$ cat config.mk
export PLATFORM = asap7
export DESIGN_NAME = bus_arbiter_decoder
export DESIGN_NICKNAME = d
export VERILOG_FILES = /design/src/rtl/bus_arbiter_decoder.sv
export SDC_FILE = /design/constraint.sdc
export NUM_CORES = 1
export LEC_CHECK = 0
export ABC_AREA = 1
export BUFFER_PORTS_ARGS = -buffer_cell BUFx2_ASAP7_75t_R
export CAP_MARGIN = 20
export CORE_MARGIN = 2.5
export CORE_UTILIZATION = 34
export CORNER = TC
export DETAILED_ROUTE_END_ITERATION = 8
export GPL_ROUTABILITY_DRIVEN = 0
export HOLD_SLACK_MARGIN = 5.0
export PLACE_DENSITY = 0.87
export SETUP_SLACK_MARGIN = 20.0
export SLEW_MARGIN = 30
export SYNTH_ARGS = -nofsm -noshare
export SYNTH_HDL_FRONTEND = slang
export SYNTH_SLANG_ARGS = --single-unit
$ cat constraint.sdc
# times in ps, capacitances in fF
create_clock -name clk -period 320 [get_ports clk]
set_clock_uncertainty 5 [all_clocks]
set_input_delay 64 -clock clk [delete_from_list [all_inputs] [get_ports clk]]
set_output_delay 64 -clock clk [all_outputs]
set_load 5 [all_outputs]
$ cat src/rtl/bus_arbiter_decoder.sv
// Two-master bus arbiter with address steering and slave decode.
// rsel is registered to line up with the one-cycle read latency of the slave RAMs.
module bus_arbiter_decoder #(
  parameter int unsigned ADDR_W = 8,
  parameter int unsigned DATA_W = 32
) (
  input  logic              clk,
  input  logic              reset,
  input  logic              m0_req,
  input  logic              m0_wr,
  input  logic [ADDR_W-1:0] m0_addr,
  input  logic [DATA_W-1:0] m0_dout,
  input  logic              m1_req,
  input  logic              m1_wr,
  input  logic [ADDR_W-1:0] m1_addr,
  input  logic [DATA_W-1:0] m1_dout,
  output logic              m0_grant,
  output logic              m1_grant,
  output logic [ADDR_W-1:0] s_addr,
  output logic              s_wr,
  output logic [DATA_W-1:0] s_din,
  output logic              s0_sel,
  output logic              s1_sel,
  output logic [1:0]        rsel
);

  localparam int unsigned TAG_W = 2;

  localparam logic [TAG_W-1:0] TAG_S0 = 2'b00;
  localparam logic [TAG_W-1:0] TAG_S1 = 2'b01;

  localparam logic [1:0] RSEL_S0  = 2'b00;
  localparam logic [1:0] RSEL_S1  = 2'b01;
  localparam logic [1:0] RSEL_DEF = 2'b10;

  typedef enum logic {
    M0_GNT = 1'b0,
    M1_GNT = 1'b1
  } state_t;

  state_t           state;
  logic             active_c;
  logic [TAG_W-1:0] tag_c;
  logic [1:0]       rsel_nxt_c;

  // Grant FSM: owner keeps the bus while requesting; M0 is the parking owner.
  always_ff @(posedge clk) begin
    if (reset) begin
      state <= M0_GNT;
      rsel  <= RSEL_DEF;
    end else begin
      case (state)
        M0_GNT:  state <= (!m0_req && m1_req) ? M1_GNT : M0_GNT;
        M1_GNT:  state <= m1_req ? M1_GNT : M0_GNT;
        default: state <= M0_GNT;
      endcase
      rsel <= rsel_nxt_c;
    end
  end

  assign m0_grant = (state == M0_GNT);
  assign m1_grant = (state == M1_GNT);

  // Steer the owner's request onto the shared bus and decode the slave.
  always_comb begin
    active_c   = 1'b0;
    s_addr     = m0_addr;
    s_wr       = 1'b0;
    s_din      = m0_dout;
    s0_sel     = 1'b0;
    s1_sel     = 1'b0;
    rsel_nxt_c = RSEL_DEF;

    if (state == M1_GNT) begin
      active_c = m1_req;
      s_addr   = m1_addr;
      s_wr     = m1_req & m1_wr;
      s_din    = m1_dout;
    end else begin
      active_c = m0_req;
      s_wr     = m0_req & m0_wr;
    end

    tag_c  = s_addr[ADDR_W-1:ADDR_W-TAG_W];
    s0_sel = active_c && (tag_c == TAG_S0);
    s1_sel = active_c && (tag_c == TAG_S1);

    // Only reads return data from a slave; writes and unmapped go to default.
    if (s0_sel && !s_wr)      rsel_nxt_c = RSEL_S0;
    else if (s1_sel && !s_wr) rsel_nxt_c = RSEL_S1;
  end

endmodule

==> impl_metrics.yaml, run 1 <==
critical_path:
  worstSetupPathType: "register to output port"
  r2r_end: "rsel[1]$_SDFF_PP1_"
  reg2regPathDepth: 6
  crit_path_start_kind: "register"
  reg2reg_slack_ps: 115
  arrival_ps: 228
  critPathMaxFanout: 21
  critPathCapture: "s1_sel"
  cp-end-kind: "output port"
  startpoint: "m1_grant$_SDFF_PP0_"
  cp.required_ps: 251
  r2r_start: "m1_grant$_SDFF_PP0_"
finish:
  areaGrowthSynthToFinish_pct: 96.9
  multi_input_area_um2: 8.59
  final_cells: 290
  layout_commonest_cell: "BUFx2"
  seqCellArea_um2: 0.875
  nNetsFinal: 337
  fill_cells: 187
  utilization_pct: 72.6
  final_cell_mix: "BUFx2, AND2x2, AO21x1, AO21x2, INVx1"
  diodes: 0
  drive_above_1_share_pct: 81.2
  final_area_um2: 22.2
route:
  ant_nets: 0
  wl_m2_um: 170
  dr.first_iter.drc_count: 9
  drt-vias-per-instance: 5.44
  wl_um: 652
  drc: 0
  wl_per_cell_um: 2.25
  num_vias: 1578
  wl_m4_um: 154
  drt-pass1-iter-count: 2
  route.m3.wl_um: 203
yosys:
  syn-num-nets: 200
  syn_inst: 114
  yosysSeqAreaShare_pct: 7.75
  synth.avg_cell_area_um2: 0.0990
  synthArstFlopShare_pct: 0
  synth_area_um2: 11.3
  synth-main-ff-cell: "DFFHQNx1"
  synth_cell_types: 19
  ys_ff_latch: 3
  ys_warn_count: 1
timing:
  rsz0062_at_grt: "yes"
  finalCritPeriodShare_pct: 92.7
  setup-violations-final: 0
  period_minus_slack_ps: 297
  timing.fmax_mhz: 3370
  finalHoldViolCount: 0
  worst_pin_slew_ps: 34.6
  slew_viol_final: 0
  setup-tns-final_ps: 0
  finalHoldWorstSlack_ps: 46.8
  slew_headroom_pct: 89.2
hold_path:
  whs_path_depth: 2
  hold_path.class: "input pin to register"
place:
  place_area_um2: 21.0
  dpl.cell_count: 279
  place.detailed.hpwl_um: 582
  io_buffer_count: 132
global_routing:
  grt_pass1_wl_um: 883
  grt_pass1_vias: 1558
  grt_overflow: 0
  grt_usage_pct: 6.36
  grt_max_degree: 42
clock_network:
  cts_tree: "built"
  cts_buffers: 3
  cts_sinks: 3
  clock_latency_ps: 34
  h-tree-depth: 1
  ctsLongestPathBuffers: 2
  path_clk_slew_ps: 10
  cts_root_buf: "BUFx2"
floorplanning:
  initial_utilization_pct: 36.9
  die_w_um: 10.8
  die_h_um: 10.8
  io_pins: 133
  die-area_um2: 116
  rows: 20
  core_area_um2: 30.6
pwr:
  power.leakage_nw: 20.1
  ir_worst_vdd_uv: 2690
  p_per_area_nw_per_um2: 5590
outcome:
  status: "completed"
run:
  maxCapViolCount: 0
## cell families (layout without fill, tap and decap cells)
| group | count (synthesis) | after routing | synth area share, % |
|---|---|---|---|
| AND/OR/NAND/NOR | 51 | 51 | 42.4 |
| flip-flops | 3 | 3 | 7.75 |
| AO/OA/AOI/OAI | 40 | 40 | 33.2 |
| buffers and inverters | 20 | 156 | 16.7 |
## flip-flops by register name (all words and copies together), names as in the netlist
name / count
m1_grant: 1
rsel: 2
## per-layer routing
layer	vias up	global-route usage [%]	share of wire (%)
M7	-	0	0
M6	0	0	0
M5	0	6.24	19
M4	75	7.20	24
M3	167	9.57	31
M2	697	9.46	26
M1	639	-	-
## worst min-delay path by stage
stage,to,start,slack [ps]
floorplan,m1_grant$_SDFF_PP0_,m1_req,62
global placement,m1_grant$_SDFF_PP0_,m1_req,84
detailed placement,m1_grant$_SDFF_PP0_,m1_req,84
CTS,m1_grant$_SDFF_PP0_,m1_req,47
global route,m1_grant$_SDFF_PP0_,m1_req,47
finish,m1_grant$_SDFF_PP0_,m1_req,47
## what timing repair did
| action | 4_1_cts | 5_1_grt |
|---|---|---|
| pin swaps | 0 | 1 |
| gates resized for setup | 6 | 3 |
| cloned | 1 | 1 |
| hold buffers | 0 | 0 |
| setup endpoints to repair | 4 | 5 |
| setup buffers | 4 | 1 |
## per-stage QoR
stage	total power (W)	worst slack, ps
2_1_floorplan	0.0000707	45.7
3_3_place_gp	0.000103	37.7
3_5_place_dp	0.000104	36.3
4_1_cts	0.000124	20.6
5_1_grt	0.000129	16.3
6_report	0.000124	23.4
## power by group
part	leakage, nW	internal, W	switching, W
clock	0.273	0.0000124	0.00000586
combinational	19.1	0.0000464	0.0000475
sequential	0.662	0.0000118	0.000000201
## synth_stat cells, types with 2 or more instances
cell type  count  area share, %
AND2x2        38             29
AND3x1         3            2.3
AO21x1        26             20
AO21x2        12             11
BUFx12f        2            4.7
BUFx2          3            1.9
BUFx6f         3            3.9
DFFHQNx1       3            7.8
INVx1          9            3.5
NAND2x1        4            3.1
NAND2x2        3            3.9
## worst max-delay path: stages, from the launching register on
cell and delay [ps]:
DFFHQNx1 55, BUFx10 34, INVx13 12, NAND2x1 16, NAND2x2 19, AND3x1 27, BUFx3 24
## final cells by class
class	instances	area share, %
repair buffers	140	47.2
multi-input cells	91	38.6
well taps	40	5.25
flip-flops and latches	3	3.94
inverters	11	3.08
clock buffers	4	1.31
repair inverters	1	0.525
Power figures use the tool's default switching activity.
==> inputs of run 2 (changes only) <==
--- a/config.mk
+++ b/config.mk
@@ -14,9 +14,11 @@
 export DETAILED_ROUTE_END_ITERATION = 8
 export GPL_ROUTABILITY_DRIVEN = 0
 export HOLD_SLACK_MARGIN = 5.0
+export MAX_ROUTING_LAYER = M5
 export PLACE_DENSITY = 0.87
 export SETUP_SLACK_MARGIN = 20.0
 export SLEW_MARGIN = 30
 export SYNTH_ARGS = -nofsm -noshare
 export SYNTH_HDL_FRONTEND = slang
 export SYNTH_SLANG_ARGS = --single-unit
+export TNS_END_PERCENT = 20
==> impl_metrics.yaml, run 2 (synthesized netlist as in run 1, its figures left out) <==
outcome:
  status: "completed"
critical_path:
  path_cells: "BUFx10, INVx13, NAND2x1, NAND2x2, AND3x1, BUFx3"
  crit_slowest_cell: "DFFHQNx1"
  reg2regPathDepth: 6
  cp.required_ps: 251
  cpPeakStageDelay_ps: 55
  reg2reg_slack_ps: 115
  r2r_start: "m1_grant$_SDFF_PP0_"
  cp_top_family: "buffers and inverters"
  critPathBufInv: 3
  crit_path_start_kind: "register"
  worstSetupPathType: "register to output port"
  r2r_end: "rsel[1]$_SDFF_PP1_"
  arrival_ps: 228
  critPathMaxFanout: 21
  cp-end-kind: "output port"
route:
  num_vias: 1525
  dr.first_iter.drc_count: 9
  ant_nets: 0
  drt-pass1-iter-count: 3
  drt-vias-per-instance: 5.26
  drc: 0
  wl_um: 654
  wl_per_cell_um: 2.26
floorplanning:
  rows: 20
  core_area_um2: 30.6
  die-area_um2: 116
  initial_utilization_pct: 36.9
  io_pins: 133
  die_h_um: 10.8
  die_w_um: 10.8
pwr:
  power.leakage_nw: 20.1
  ir_worst_vdd_uv: 2580
  p_per_area_nw_per_um2: 5600
global_routing:
  m3_usage_pct: 10.7
  use_m4_pct: 6.49
  grt.busiest_layer: "M3"
  grt_pass1_wl_um: 905
  grt_usage_pct: 8.46
  grt_overflow: 0
  grt_pass1_vias: 1531
  use_m2_pct: 10.5
  grt_max_degree: 22
clock_network:
  cts_buffers: 3
  cts_root_buf: "BUFx2"
  clock_latency_ps: 34
  path_clk_slew_ps: 9
  cts_sinks: 3
  h-tree-depth: 1
  ctsLongestPathBuffers: 2
  cts_tree: "built"
finish:
  largest_register_ffs: 2
  largest_register: "rsel"
  drive_above_1_share_pct: 81.2
  utilization_pct: 72.6
  diodes: 0
  nNetsFinal: 337
  layout_commonest_cell: "BUFx2"
  final_cell_mix: "BUFx2, AND2x2, AO21x1, AO21x2, INVx1"
  areaGrowthSynthToFinish_pct: 96.9
hold_path:
  hp-start: "m1_req"
  min_to: "m1_grant$_SDFF_PP0_"
  hold_path.class: "input pin to register"
  whs_path_depth: 2
timing:
  finalCritPeriodShare_pct: 92.7
  period_minus_slack_ps: 297
  worst_pin_slew_ps: 35.3
  setup-tns-final_ps: 0
  timing.fmax_mhz: 3370
  setup-violations-final: 0
  rsz0062_at_grt: "yes"
  slew_headroom_pct: 89.0
  slew_viol_final: 0
  finalHoldViolCount: 0
run:
  maxCapViolCount: 0
place:
  place.detailed.hpwl_um: 585
  io_buffer_count: 132
-- run 2: cell counts in the layout (fill, tap and decap cells not counted) --
No cell type changed its count.
-- run 2: final cells by class --
cell class	count	area, µm²
clock buffers	4	0.292
fillers	188	8.40
inverters	11	0.685
multi-input cells	91	8.59
flip-flops and latches	3	0.875
well taps	40	1.17
repair buffers	140	10.5
repair inverters	1	0.117
-- run 2: how the worst max path moves through the flow --
stage | start | to | slack, ps | depth (start not counted)
after global routing | m1_grant$_SDFF_PP0_ | s1_sel | 16 | 6
final | m1_grant$_SDFF_PP0_ | s1_sel | 23 | 6
after floorplan | m1_grant$_SDFF_PP0_ | s_din[16] | 46 | 5
after global placement | m1_grant$_SDFF_PP0_ | s0_sel | 38 | 6
after CTS | m1_grant$_SDFF_PP0_ | s1_sel | 24 | 6
after detailed placement | m1_grant$_SDFF_PP0_ | s0_sel | 35 | 6
-- run 2: power by group --
group	internal, W	total, W	switching [W]
Combinational	0.0000465	0.0000939	0.0000474
Clock	0.0000124	0.0000184	0.00000599
Sequential	0.0000118	0.0000120	0.000000199
Total	0.0000707	0.000124	0.0000536
-- run 2: worst reg2reg max path: cells and delay by family, from the launching register on --
| kind | cells | stage delay (ps) |
|---|---|---|
| DFF | 1 | 56 |
| buffers and inverters | 2 | 46 |
| and+or+nand+nor | 4 | 87 |
-- run 2: repair_timing --
action | 4_1_cts | 5_1_grt
setup buffers | 4 | 1
gates resized for setup | 8 | 1
setup endpoints to repair | 4 | 27
hold buffers | 0 | 0
gates cloned | 2 | 0
-- run 2: through the flow --
stage                     cells  instance area, µm²  total power, W  hold slack (ps)  setup slack [ps]
final                       290                22.2        0.000124             49.0              23.2
after global routing        290                22.2        0.000130             48.1              15.8
after detailed placement    279                21.0        0.000104             85.9              35.1
after CTS                   289                22.1        0.000125             48.3              23.5
after global placement      279                21.0        0.000103             83.9              37.9
after floorplan             114                11.3       0.0000707             61.6              45.7
-- run 2: routing by layer --
metal | wire (µm) | up-vias
M1 | - | 639
M4 | 137 | 72
M6 | 0 | 0
M5 | 111 | 0
M3 | 220 | 161
M2 | 184 | 653
M7 | 0 | -
==> inputs of run 3 (changes only) <==
--- a/config.mk
+++ b/config.mk
@@ -16,6 +16,7 @@
 export HOLD_SLACK_MARGIN = 5.0
 export MAX_ROUTING_LAYER = M5
 export PLACE_DENSITY = 0.87
+export RECOVER_POWER = 25
 export SETUP_SLACK_MARGIN = 20.0
 export SLEW_MARGIN = 30
 export SYNTH_ARGS = -nofsm -noshare
==> impl_metrics.yaml, run 3 (synthesized netlist as in run 1, its figures left out) <==
floorplanning:
  die-area_um2: 116
  io_pins: 133
  rows: 20
  initial_utilization_pct: 36.9
  die_h_um: 10.8
  die_w_um: 10.8
  core_area_um2: 30.6
place:
  place_area_um2: 21.0
  place_ws_ps: 35.1
  place.detailed.hpwl_um: 585
  io_buffer_count: 132
finish:
  final_area_um2: 22.0
  drive_above_1_share_pct: 80.4
  nNetsFinal: 337
  areaGrowthSynthToFinish_pct: 95.3
  layout_commonest_cell: "BUFx2"
  largest_register_ffs: 2
  final_cell_mix: "BUFx2, AND2x2, AO21x1, AO21x2, INVx1"
  diodes: 0
  largest_register: "rsel"
clock_network:
  path_clk_slew_ps: 9
  ctsLongestPathBuffers: 2
  cts_buffers: 3
  cts_root_buf: "BUFx2"
  h-tree-depth: 1
  clock_latency_ps: 34
  cts_tree: "built"
  cts_sinks: 3
timing:
  worst_pin_slew_ps: 67.1
  setup-violations-final: 0
  setup_slack_ps: 17.6
  slew_viol_final: 0
  finalHoldViolCount: 0
  slew_headroom_pct: 79.0
  finalHoldWorstSlack_ps: 46.8
  rsz0062_at_grt: "yes"
  finalCritPeriodShare_pct: 94.5
  setup-tns-final_ps: 0
  timing.fmax_mhz: 3310
  period_minus_slack_ps: 302
route:
  ant_nets: 0
  wl_per_cell_um: 2.25
  num_vias: 1525
  drc: 0
  drt-vias-per-instance: 5.26
  drt-pass1-iter-count: 3
  dr.first_iter.drc_count: 14
  wl_um: 653
critical_path:
  r2r_end: "rsel[1]$_SDFF_PP1_"
  worstSetupPathType: "register to output port"
  critPathMaxFanout: 20
  reg2reg_slack_ps: 113
  r2r_start: "m1_grant$_SDFF_PP0_"
  cp-end-kind: "output port"
  arrival_ps: 233
  reg2regPathDepth: 6
  cp.required_ps: 251
  crit_path_start_kind: "register"
outcome:
  status: "completed"
global_routing:
  grt_max_degree: 22
  grt_overflow: 0
  grt_pass1_vias: 1531
  grt_pass1_wl_um: 905
  grt_usage_pct: 8.46
pwr:
  clockPowerShare_pct: 14.9
  p_switching_w: 0.0000531
  pwr-share-seq_pct: 9.7
  power.leakage_nw: 19.7
  sw_frac_of_total_pct: 43.0
  ir_worst_vdd_uv: 2570
  p_per_area_nw_per_um2: 5600
  share_comb_of_total_power_pct: 75.4
  intPower_w: 0.0000704
hold_path:
  hp-start: "m1_req"
  hold_path.class: "input pin to register"
  whs_path_depth: 2
  min_to: "m1_grant$_SDFF_PP0_"
run:
  maxCapViolCount: 0
run 3: cell count changes in the layout (fill, tap and decap cells not counted):
| cell | before | now |
|---|---|---|
| BUFx3 | 8 | 6 |
| BUFx2 | 134 | 136 |
| NAND2x2 | 4 | 3 |
| INVx1 | 9 | 10 |
| NAND2x1 | 3 | 4 |
| INVx3 | 1 | 0 |
| INVx2 | 0 | 1 |
| INVx6 | 1 | 0 |
run 3: worst max-delay path by stage:
| stage | from | endpoint | slack, ps | depth (start not counted) |
|---|---|---|---|---|
| after floorplan | m1_grant$_SDFF_PP0_ | s_din[16] | 46 | 5 |
| after global placement | m1_grant$_SDFF_PP0_ | s0_sel | 38 | 6 |
| after detailed placement | m1_grant$_SDFF_PP0_ | s0_sel | 35 | 6 |
| after CTS | m1_grant$_SDFF_PP0_ | s1_sel | 24 | 6 |
| after global routing | m1_grant$_SDFF_PP0_ | s_din[18] | 8 | 5 |
| final | m1_grant$_SDFF_PP0_ | s_din[18] | 18 | 5 |
run 3: area by class of cell:
class	count	area, µm²
Inverter	11	0.656
Multi-Input combinational cell	91	8.53
Fill cell	193	8.57
Timing Repair inverter	1	0.0583
Clock buffer	4	0.292
Timing Repair Buffer	140	10.5
Tap cell	40	1.17
Sequential cell	3	0.875
run 3: timing repair:
| action | 4_1_cts | 5_1_grt |
|---|---|---|
| cloned | 2 | 0 |
| resized for setup | 8 | 1 |
| endpoints found under the setup margin | 4 | 27 |
| hold buffers | 0 | 0 |
| setup buffers | 4 | 1 |
run 3: critical path, cell delays in order, from the launching register on:
cell	delay, ps
DFFHQNx1	54
BUFx10	34
BUFx3	22
INVx2	30
AO21x1	25
BUFx2	28
run 3: per-stage QoR:
stage               total power (W)  utilization, %  std cells
finish                     0.000124            72.0        290
global route               0.000129            72.0        290
CTS                        0.000125            72.2        289
detailed placement         0.000104            68.7        279
global placement           0.000103            68.7        279
floorplan                 0.0000707               -        114
run 3: routing by layer:
| layer | up-vias | global-route usage, % | wire [µm] | share of wire (%) |
|---|---|---|---|---|
| M1 | 639 | - | - | - |
| M2 | 653 | 10.5 | 183 | 28 |
| M3 | 161 | 10.7 | 219 | 34 |
| M4 | 72 | 6.49 | 137 | 21 |
| M5 | 0 | 5.02 | 112 | 17 |
| M6 | 0 | - | 0 | 0 |
| M7 | - | - | 0 | 0 |
run 3: power by group through the flow:
stage | combinational, W | clock, W | sequential [W]
2_1_floorplan | 0.0000581 | 0 | 0.0000126
3_3_place_gp | 0.0000911 | 0 | 0.0000122
3_5_place_dp | 0.0000917 | 0 | 0.0000122
4_1_cts | 0.0000947 | 0.0000186 | 0.0000120
5_1_grt | 0.0000970 | 0.0000198 | 0.0000120
6_report | 0.0000931 | 0.0000184 | 0.0000120
